===== config.mk =====
export PLATFORM = ihp-sg13g2
export DESIGN_NAME = fifo_burst_reader_flat
export DESIGN_NICKNAME = d
export VERILOG_FILES = /design/src/rtl/fifo_burst_reader_if.sv /design/src/rtl/fifo_burst_reader.sv /design/src/flat_wrapper.sv
export SDC_FILE = /design/constraint.sdc
export NUM_CORES = 1
export LEC_CHECK = 0
export ABC_CLOCK_PERIOD_IN_PS = 3080
export BUFFER_PORTS_ARGS = -buffer_cell sg13g2_buf_2
export CAP_MARGIN = 25
export CORE_AREA = 22 22 101 104
export CTS_CLUSTER_DIAMETER = 30
export CTS_CLUSTER_SIZE = 4
export DETAILED_ROUTE_END_ITERATION = 8
export DIE_AREA = 0 0 123 126
export PLACE_DENSITY = 0.85
export SLEW_MARGIN = 30
export SYNTH_ARGS = -nofsm -noshare
export SYNTH_HDL_FRONTEND = slang
export SYNTH_SLANG_ARGS = --single-unit

===== constraint.sdc =====
create_clock -name i_clk -period 3.08 [get_ports i_clk]
set_clock_uncertainty 0.05 [all_clocks]
set_input_delay 0.308 -clock i_clk [delete_from_list [all_inputs] [get_ports i_clk]]
set_output_delay 0.308 -clock i_clk [all_outputs]
set_load 0.01 [all_outputs]

===== src/rtl/fifo_burst_reader_if.sv =====
// -----------------------------------------------------------------------------
// fifo_burst_reader_if
//   Bundles the sync_fifo read port and the outgoing valid/ready stream of
//   fifo_burst_reader.
//
//   Signals (named from the reader's point of view):
//     i_fifo_empty   sync_fifo o_empty
//     o_fifo_rd_en   sync_fifo i_rd_en
//     i_fifo_data    sync_fifo o_data_out, one cycle after a read
//     o_valid        stream beat valid
//     i_ready        downstream accept
//     o_data         stream data
//     o_last         final beat of the current burst
//     o_burst_count  completed bursts   (FIFO_BURST_READER_STATS_EN only)
//     o_flush_count  timeout-closed bursts (FIFO_BURST_READER_STATS_EN only)
//
//   Modports: master = the reader, slave = its environment.
// -----------------------------------------------------------------------------
interface fifo_burst_reader_if #(
  parameter int DATA_WIDTH = 8
);
  logic                  i_fifo_empty;
  logic                  o_fifo_rd_en;
  logic [DATA_WIDTH-1:0] i_fifo_data;
  logic                  o_valid;
  logic                  i_ready;
  logic [DATA_WIDTH-1:0] o_data;
  logic                  o_last;
`ifdef FIFO_BURST_READER_STATS_EN
  logic [15:0]           o_burst_count;
  logic [15:0]           o_flush_count;

  modport master (
    input  i_fifo_empty, i_fifo_data, i_ready,
    output o_fifo_rd_en, o_valid, o_data, o_last, o_burst_count, o_flush_count
  );
  modport slave (
    output i_fifo_empty, i_fifo_data, i_ready,
    input  o_fifo_rd_en, o_valid, o_data, o_last, o_burst_count, o_flush_count
  );
`else
  modport master (
    input  i_fifo_empty, i_fifo_data, i_ready,
    output o_fifo_rd_en, o_valid, o_data, o_last
  );
  modport slave (
    output i_fifo_empty, i_fifo_data, i_ready,
    input  o_fifo_rd_en, o_valid, o_data, o_last
  );
`endif
endinterface


===== src/rtl/fifo_burst_reader.sv =====
// -----------------------------------------------------------------------------
// fifo_burst_reader
//   Drains a sync_fifo read port (1-cycle read latency) into a 2-entry buffer
//   and re-emits the words as a valid/ready stream grouped into bursts of
//   BURST_LEN beats, o_last marking the final beat. A word is only offered once
//   its o_last value is known: the burst is full, a following word is already
//   buffered or in flight, or the word has been held for TIMEOUT cycles with
//   the FIFO dry (flush).
//
//   Ports:
//     i_clk   clock
//     i_rst   synchronous reset, active-low
//     bus     fifo_burst_reader_if.master (FIFO read port + output stream)
//
//   Optional feature macro: FIFO_BURST_READER_STATS_EN
//     Adds saturating 16-bit burst and flush counters on the interface.
// -----------------------------------------------------------------------------
module fifo_burst_reader #(
  parameter int DATA_WIDTH = 8,
  parameter int BURST_LEN  = 4,
  parameter int TIMEOUT    = 16
) (
  input  logic               i_clk,
  input  logic               i_rst,
  fifo_burst_reader_if.master bus
);

  localparam int              BCW       = (BURST_LEN > 2) ? $clog2(BURST_LEN) : 1;
  localparam logic [BCW-1:0]  BEAT_MAX  = BCW'(BURST_LEN - 1);
  localparam logic [15:0]     TIMEOUT_C = 16'(TIMEOUT);

  // IDLE: buffer empty; HOLD: word held, timer running;
  // STREAM: offering with o_last=0; CLOSE: offering with o_last=1.
  typedef enum logic [1:0] {
    IDLE   = 2'd0,
    HOLD   = 2'd1,
    STREAM = 2'd2,
    CLOSE  = 2'd3
  } state_e;

  state_e                state_q,    state_d;
  logic [DATA_WIDTH-1:0] buf0_q,     buf0_d;     // head word
  logic [DATA_WIDTH-1:0] buf1_q,     buf1_d;
  logic [1:0]            buf_cnt_q,  buf_cnt_d;
  logic                  inflight_q, inflight_d;
  logic [BCW-1:0]        beat_q,     beat_d;
  logic [15:0]           timer_q,    timer_d;
  logic                  flush_q,    flush_d;

  logic                  rd_en_s;
  logic                  valid_s;
  logic                  last_s;
  logic                  accept_s;
  logic                  held_s;
  logic [1:0]            slot_s;

  // Reads stop while in reset so nothing can return just after release.
  assign rd_en_s  = i_rst && !bus.i_fifo_empty &&
                    (({1'b0, buf_cnt_q} + {2'b00, inflight_q}) < 3'd2);
  assign accept_s = valid_s && bus.i_ready;

  // A lone word with the FIFO dry and no full burst pending is timing out.
  assign held_s   = (buf_cnt_q == 2'd1) && !inflight_q && bus.i_fifo_empty &&
                    (beat_q != BEAT_MAX) && !flush_q;

  // Slot the returning word lands in, after any head pop this cycle.
  assign slot_s   = buf_cnt_q - {1'b0, accept_s};

  // Decode the presentation state into the stream handshake flags
  always_comb begin
    valid_s = 1'b0;
    last_s  = 1'b0;
    case (state_q)
      IDLE:    begin valid_s = 1'b0; last_s = 1'b0; end
      HOLD:    begin valid_s = 1'b0; last_s = 1'b0; end
      STREAM:  begin valid_s = 1'b1; last_s = 1'b0; end
      CLOSE:   begin valid_s = 1'b1; last_s = 1'b1; end
      default: begin valid_s = 1'b0; last_s = 1'b0; end
    endcase
  end

  // Next-state: buffer, beat counter, hold timer, flush flag and FSM state
  always_comb begin
    buf0_d     = buf0_q;
    buf1_d     = buf1_q;
    buf_cnt_d  = buf_cnt_q + {1'b0, inflight_q} - {1'b0, accept_s};
    inflight_d = rd_en_s;
    beat_d     = beat_q;
    timer_d    = 16'd0;
    flush_d    = flush_q;
    state_d    = state_q;

    if (accept_s) begin
      buf0_d = buf1_q;
    end else begin
      buf0_d = buf0_q;
    end

    if (inflight_q) begin
      if (slot_s == 2'd0) begin
        buf0_d = bus.i_fifo_data;
      end else begin
        buf1_d = bus.i_fifo_data;
      end
    end else begin
      buf1_d = buf1_q;
    end

    if (accept_s) begin
      if (last_s) begin
        beat_d = {BCW{1'b0}};
      end else begin
        beat_d = beat_q + {{(BCW-1){1'b0}}, 1'b1};
      end
    end else begin
      beat_d = beat_q;
    end

    if (held_s) begin
      timer_d = timer_q + 16'd1;
    end else begin
      timer_d = 16'd0;
    end

    if (accept_s && last_s) begin
      flush_d = 1'b0;
    end else if (held_s && (timer_q >= (TIMEOUT_C - 16'd1))) begin
      flush_d = 1'b1;
    end else begin
      flush_d = flush_q;
    end

    // o_last is decided from next-cycle facts and, once offered, none of
    // them can change until the head is accepted, so the beat stays stable.
    if (buf_cnt_d == 2'd0) begin
      state_d = IDLE;
    end else if ((beat_d == BEAT_MAX) || flush_d) begin
      state_d = CLOSE;
    end else if ((buf_cnt_d == 2'd2) || inflight_d) begin
      state_d = STREAM;
    end else begin
      state_d = HOLD;
    end
  end

  // State registers with synchronous active-low reset
  always_ff @(posedge i_clk) begin
    if (!i_rst) begin
      state_q    <= IDLE;
      buf0_q     <= {DATA_WIDTH{1'b0}};
      buf1_q     <= {DATA_WIDTH{1'b0}};
      buf_cnt_q  <= 2'd0;
      inflight_q <= 1'b0;
      beat_q     <= {BCW{1'b0}};
      timer_q    <= 16'd0;
      flush_q    <= 1'b0;
    end else begin
      state_q    <= state_d;
      buf0_q     <= buf0_d;
      buf1_q     <= buf1_d;
      buf_cnt_q  <= buf_cnt_d;
      inflight_q <= inflight_d;
      beat_q     <= beat_d;
      timer_q    <= timer_d;
      flush_q    <= flush_d;
    end
  end

  assign bus.o_fifo_rd_en = rd_en_s;
  assign bus.o_valid      = valid_s;
  assign bus.o_last       = last_s;
  assign bus.o_data       = buf0_q;

`ifdef FIFO_BURST_READER_STATS_EN
  logic [15:0] burst_cnt_q;
  logic [15:0] flush_cnt_q;

  // Saturating counters of completed bursts and timeout-closed bursts
  always_ff @(posedge i_clk) begin
    if (!i_rst) begin
      burst_cnt_q <= 16'd0;
      flush_cnt_q <= 16'd0;
    end else begin
      if (accept_s && last_s && (burst_cnt_q != 16'hFFFF)) begin
        burst_cnt_q <= burst_cnt_q + 16'd1;
      end
      if (accept_s && flush_q && (flush_cnt_q != 16'hFFFF)) begin
        flush_cnt_q <= flush_cnt_q + 16'd1;
      end
    end
  end

  assign bus.o_burst_count = burst_cnt_q;
  assign bus.o_flush_count = flush_cnt_q;
`endif

endmodule

===== src/flat_wrapper.sv =====
// flat-port wrapper written by rule: the top's interface ports become plain ports
module fifo_burst_reader_flat 
#(
  parameter int DATA_WIDTH = 8,
  parameter int BURST_LEN  = 4,
  parameter int TIMEOUT    = 16
)
  (i_clk, i_rst, bus_i_fifo_empty, bus_i_fifo_data, bus_i_ready, bus_o_fifo_rd_en, bus_o_valid, bus_o_data, bus_o_last);
  fifo_burst_reader_if #(.DATA_WIDTH(DATA_WIDTH)) bus_i ();
  input  logic i_clk;
  input  logic i_rst;
  input wire logic [$bits(bus_i.i_fifo_empty)-1:0] bus_i_fifo_empty;
  input wire logic [$bits(bus_i.i_fifo_data)-1:0] bus_i_fifo_data;
  input wire logic [$bits(bus_i.i_ready)-1:0] bus_i_ready;
  output wire logic [$bits(bus_i.o_fifo_rd_en)-1:0] bus_o_fifo_rd_en;
  output wire logic [$bits(bus_i.o_valid)-1:0] bus_o_valid;
  output wire logic [$bits(bus_i.o_data)-1:0] bus_o_data;
  output wire logic [$bits(bus_i.o_last)-1:0] bus_o_last;
  assign bus_i.i_fifo_empty = bus_i_fifo_empty;
  assign bus_i.i_fifo_data = bus_i_fifo_data;
  assign bus_i.i_ready = bus_i_ready;
  assign bus_o_fifo_rd_en = bus_i.o_fifo_rd_en;
  assign bus_o_valid = bus_i.o_valid;
  assign bus_o_data = bus_i.o_data;
  assign bus_o_last = bus_i.o_last;
  fifo_burst_reader #(.DATA_WIDTH(DATA_WIDTH), .BURST_LEN(BURST_LEN), .TIMEOUT(TIMEOUT)) u_core (.i_clk(i_clk), .i_rst(i_rst), .bus(bus_i));
endmodule

Yosys cells after proc, flatten, opt, wreduce, memory -nomap -nowiden --
Cells that the tools add are included.
Cells by class: muxes and demuxes 11, reductions and logical operators 23, equal/unequal tests 7, $add $sub $neg 6, bitwise logic cells 2, $lt $le $gt $ge 2
Operator list (number):
- $mux 8 | 3
- $add 16x1->16 const B | 1
- $ge 16x4->1 const B | 1
- $logic_and 1x1->1 | 9
- $eq 2x2->1 const B | 4
- $mux 2 | 4
- $logic_not 2->1 | 3
- $reduce_or 2->1 | 3
- $eq 2x1->1 const B | 2
- $pmux 1 s2 | 2
- $reduce_and 2->1 | 2
- $sub 2x1->2 | 2
- $add 2x1->3 | 1
- $logic_not 1->1 | 3
- $lt 3x2->1 const B | 1
- $reduce_or 3->1 | 1
- $add 2x1->2 | 1
- $add 2x1->2 const B | 1
- $logic_or 1x1->1 | 2
- $mux 1 | 2
- $ne 2x2->1 const B | 1
- $not 1->1 | 2
Storage, ports and cells: output and inout bits 11, register bits 40, logic and storage cells 59, bits of input ports 12

Longest topological paths before layout --
depth in word-level cells 10, depth in mapped cells 8, gate-level depth less buffers 5

Worst setup path before layout --
No wires, ideal clock.
kind input port to flip-flop, start in bus_i_ready, end reg u_core.buf1_q[0], slack 1.867 ns, stages on the path 7, data arrival time 1.046 ns, cells stage by stage and2_2 -> buf_8 -> xnor2_1 -> a21o_1 -> buf_8 -> mux2_1 -> and2_1
On the way: longest elaborated chain between the ends 5
Ends and longest elaborated chain:
- start: declaration | RTL line flat_wrapper.sv:14 | input wire logic [$bits(bus_i.i_ready)-1:0] bus_i_ready;
- $logic_and 1x1->1 | RTL line fifo_burst_reader.sv:60 | assign accept_s = valid_s && bus.i_ready;
- $sub 2x1->2 | RTL line fifo_burst_reader.sv:67 | assign slot_s = buf_cnt_q - {1'b0, accept_s};
- $logic_not 2->1 | RTL line fifo_burst_reader.sv:100 | if (slot_s == 2'd0) begin
- $not 1->1 (no source line)
- $reduce_and 2->1 (no source line)
- end signal: assignment | RTL line fifo_burst_reader.sv:151 | buf1_q <= {DATA_WIDTH{1'b0}};
- end signal: assignment | RTL line fifo_burst_reader.sv:160 | buf1_q <= buf1_d;
- end: declaration | RTL line fifo_burst_reader.sv:43 | logic [DATA_WIDTH-1:0] buf1_q, buf1_d;
Every way passes these cells. A chain may end at the register's enable or synchronous reset.

Worst setup path after layout --
start reg u_core.state_q[1], end reg u_core.buf0_q[1] (netlist: u_core.bus.o_data[1])
On the way: longest elaborated chain between the ends 8, elaborated cells between the ends (all ways) 13
Ends and longest elaborated chain:
- start: declaration | RTL line fifo_burst_reader.sv:41 | state_e state_q, state_d;
- start signal: assignment | RTL line fifo_burst_reader.sv:158 | state_q <= state_d;
- $eq 2x1->1, or another cell as far along | RTL line fifo_burst_reader.sv:73 | case (state_q)
- $reduce_or 2->1 (no source line)
- $pmux 1 s2 * | RTL line fifo_burst_reader.sv:73
- $logic_and 1x1->1 * | RTL line fifo_burst_reader.sv:60
- $sub 2x1->2 | RTL line fifo_burst_reader.sv:67
- $logic_not 2->1 | RTL line fifo_burst_reader.sv:100
- $mux 8 | RTL line fifo_burst_reader.sv:100
- $mux 8 * | RTL line fifo_burst_reader.sv:99 | if (inflight_q) begin
- end signal: assignment | RTL line fifo_burst_reader.sv:150 | buf0_q <= {DATA_WIDTH{1'b0}};
- end signal: assignment | RTL line fifo_burst_reader.sv:159 | buf0_q <= buf0_d;
- end: declaration | RTL line fifo_burst_reader.sv:42 | logic [DATA_WIDTH-1:0] buf0_q, buf0_d;
Mark *: on every way between the ends. The rest lies on a longest branch, timed or not.

==> out/results.tsv <==
stage	metric	value	unit
clock_network	clockBufferDepth	2	
placed_design	dp.cells	263	
setup_path	path_cells	and2_2 -> xnor2_1 -> nand3_1 -> buf_1 -> buf_1 -> nor2b_1 -> nor3_1	
floorplanning	core-area	6250	um2
finish	multi_input_area	1610	um2
drt	drt-vias-per-instance	5.31	
finish	fin_nets	286	
drt	routed_wl	5.28	mm
power_and_ir_drop	pwr-share-comb	8.5	%
clock_network	cts_sinks	40	
timing	fmax	739	MHz
timing	drv_slew	0	
synth	synth_area_leader_cell	dfrbpq_1	
power_and_ir_drop	peakVddDrop	1740	uV
floorplanning	nWellTaps	0	
clock_network	cts-root-buf	buf_4	
clock_network	cts.htree.levels	3	
synth	netlist_area	3760	um2
clock_network	ctsHoldBuffers	0	
floorplanning	dieArea	15500	um2
placed_design	pre_cts_slack	1.60	ns
finish	drive_gt1_share	14.0	%
synth	ys_warn_count	1	
synth	synth_top_cell_area_share	52.1	%
setup_path	crit_path_max_fanout	7	
synth	ys_ff_latch	40	
power_and_ir_drop	p_per_area	246	nW/um2
placed_design	post_dp_cell_area	4150	um2
finish	syn_to_final_growth	13.7	%
clock_network	cts_tree	done	
power_and_ir_drop	power_frac_clock	20.9	%
finish	nFillCells	297	
setup_path	crit_required	3.12	ns
synth	yosysUniqueCellTypes	32	
global_route	grt_max_degree	9	
global_route	antenna_found_initial	0	
finish	fin_area	4280	um2
setup_path	worst_path_max_delay_cell	nand3_1	
job	maxCapViolCount	0	
setup_path	endpoint_kind	flop	
finish	diodes	0	
clock_network	postCtsSetupRepairBufs	0	
drt	drt-initial-drc-count	32	
floorplanning	std_cell_rows	21	
setup_path	cp_common_cell	buf_1	
setup_path	max_stage_delay	0.24	ns
floorplanning	start_util	60.2	%
drt	dr.pass1.iters	4	
placed_design	place.gp.congestion	0.521	
clock_network	cts-buffers-inserted	9	
synth	ys_seq_area_share	52.1	%
timing	tightest_slew	0.249	ns
power_and_ir_drop	switchingPower	169	uW
status	status	finished, final reports clean	
synth	syn_inst	203	
floorplanning	io_pins	23	
timing	timing.slew.headroom	90.1	%
global_route	grt_pass1_wl	8.71	mm
clock_network	clock_latency	0.23	ns
timing	fin_ws	1.73	ns
drt	routed-via-count	1443	
timing	finalSetupTns	0	ns
setup_path	cp.arrival	1.39	ns
hold_path	hold_class	primary input to flop	
floorplanning	die_h	126	um
synth	synthFlopType	dfrbpq_1	
synth	synth.avg_cell_area	18.5	um2
clock_network	cts_resized	0	
drt	postRouteAntennaNets	0	
finish	fin_util	68.5	%
synth	yosys-top-cells-area	dfrbpq_1, mux2_1, nor2_1	
floorplanning	die_w	123	um
global_route	grt_pass1_vias	1521	
finish	final_cells	272	
drt	avgRoutedWirePerCell	19.4	um
power_and_ir_drop	p_int	883	uW
setup_path	worstSetupStartpointType	flop	
power_and_ir_drop	seqPwrFrac	70.6	%
setup_path	worst-setup-path-type	flop to flop	
timing	drv_fanout	0	
placed_design	place_hpwl	4.07	mm
timing	hold_viol_final	0	
global_route	track_usage	5.02	%
clock_network	clk_pin_slew	0.04	ns
timing	fin_crit	1.35	ns
power_and_ir_drop	leakagePower	0.142	uW
global_route	grt_remaining_overflow	0	
power_and_ir_drop	swShare	16.0	%
timing	min_period_over_period	43.9	%
finish	regArea	1960	um2
drt	drc	0	
timing	finalSetupViolations	0	
placed_design	port_buffers	22	
timing	rsz0062_at_grt	no	
[critical path, delay by kind of cell, from the launching register on]
| kind | cells | cell delay (ns) |
|---|---|---|
| xor+xnor | 1 | 0.13 |
| buf+inv | 2 | 0.29 |
| flops | 1 | 0.21 |
| simple gates | 4 | 0.53 |
[power by group through the flow]
| stage | Combinational, uW | Sequential, uW | Clock, uW |
|---|---|---|---|
| 2_1_floorplan | 69.6 | 750 | 0 |
| 3_3_place_gp | 87.3 | 751 | 0 |
| 3_5_place_dp | 89.2 | 751 | 0 |
| 4_1_cts | 89.5 | 743 | 226 |
| 5_1_grt | 99.1 | 744 | 243 |
| 6_report | 89.4 | 743 | 220 |
[path summary, 6_finish.rpt]
kind	depth (start not counted)	slack (ns)	to	from
min	2	0.17	u_core.inflight_q	bus_i_fifo_empty
max	7	1.73	u_core.bus.o_data[1]	u_core.state_q[1]
min reg2reg	1	0.27	u_core.timer_q[0]	u_core.timer_q[0]
max reg2reg	7	1.73	u_core.bus.o_data[1]	u_core.state_q[1]
[placed cells by master (no fill, tap or decap)]
cell type | netlist | final
a22oi_1 | 2 | 2
inv_1 | 3 | 3
nand4_1 | 4 | 4
and2_2 | 1 | 1
nand2_1 | 10 | 10
buf_1 | 1 | 9
nand3b_1 | 1 | 1
o21ai_1 | 2 | 2
nand2b_1 | 1 | 1
inv_2 | 1 | 1
nor2b_1 | 11 | 11
nor3_1 | 7 | 7
and2_1 | 14 | 14
mux2_2 | 1 | 1
and3_2 | 2 | 2
dfrbpq_1 | 40 | 40
buf_2 | 2 | 22
nor2_1 | 31 | 31
nor4_1 | 6 | 6
tiehi | 1 | 40
a21oi_1 | 5 | 5
a21o_1 | 2 | 2
mux2_1 | 16 | 16
nand3_1 | 6 | 6
xnor2_1 | 9 | 9
and3_1 | 1 | 1
and4_1 | 2 | 2
xor2_1 | 12 | 12
nor3_2 | 2 | 2
buf_4 | 2 | 9
[sequential cells by signal, summed over array words and instances (netlist names)]
signal and count:
u_core.timer_q 16, u_core.buf1_q 8, u_core.bus.o_data 8, u_core.beat_q 2, u_core.buf_cnt_q 2, u_core.state_q 2, u_core.flush_q 1, u_core.inflight_q 1
[cells in the mapped netlist, types with 2 or more instances]
| cell type | number |
|---|---|
| buf_4 | 2 |
| and4_1 | 2 |
| a21oi_1 | 5 |
| o21ai_1 | 2 |
| a21o_1 | 2 |
| xor2_1 | 12 |
| nand3_1 | 6 |
| nand2_1 | 10 |
| xnor2_1 | 9 |
| nor4_1 | 6 |
| buf_2 | 2 |
| nand4_1 | 4 |
| nor2b_1 | 11 |
| buf_8 | 4 |
| and2_1 | 14 |
| nor3_1 | 7 |
| inv_1 | 3 |
| nor3_2 | 2 |
| and3_2 | 2 |
| a22oi_1 | 2 |
| dfrbpq_1 | 40 |
| nor2_1 | 31 |
| mux2_1 | 16 |
[per-layer routing]
layer   track usage (%)  vias to the layer above  part of all wire, %  wire (um)
Metal5                0                        -                    0          0
Metal4                0                        0                 0.74         39
Metal3             7.70                       10                   44       2300
Metal2             13.1                      623                   56       2940
Metal1                -                      810                    -          -
[cell type report]
| cell class | count | share of cell area [%] |
|---|---|---|
| Sequential cell | 40 | 45.8 |
| Multi-Input combinational cell | 148 | 37.6 |
| Tie cell | 40 | 6.79 |
| Timing Repair Buffer | 31 | 6.19 |
| Clock buffer | 9 | 3.05 |
| Inverter | 4 | 0.551 |
[per-stage QoR]
step,power (uW),hold WS (ns)
3_3_place_gp,838,0.253
3_5_place_dp,841,0.254
2_1_floorplan,820,0.230
4_1_cts,1060,0.167
5_1_grt,1090,0.159
6_report,1050,0.174
[logic make-up (layout without fill, tap and decap cells)]
| kind of cell | Yosys count | in the layout | synth area share, % |
|---|---|---|---|
| AOI/OAI and AO/OA | 11 | 11 | 2.94 |
| and+or+nand+nor | 99 | 99 | 23.5 |
| xor gates and xnor gates | 21 | 21 | 8.10 |
| buffers and inverters | 14 | 44 | 4.97 |
| DFF | 40 | 40 | 52.1 |
| other | 1 | 40 | 0.193 |
| muxes | 17 | 17 | 8.25 |
Note: power is estimated with default switching activity, not from simulation.
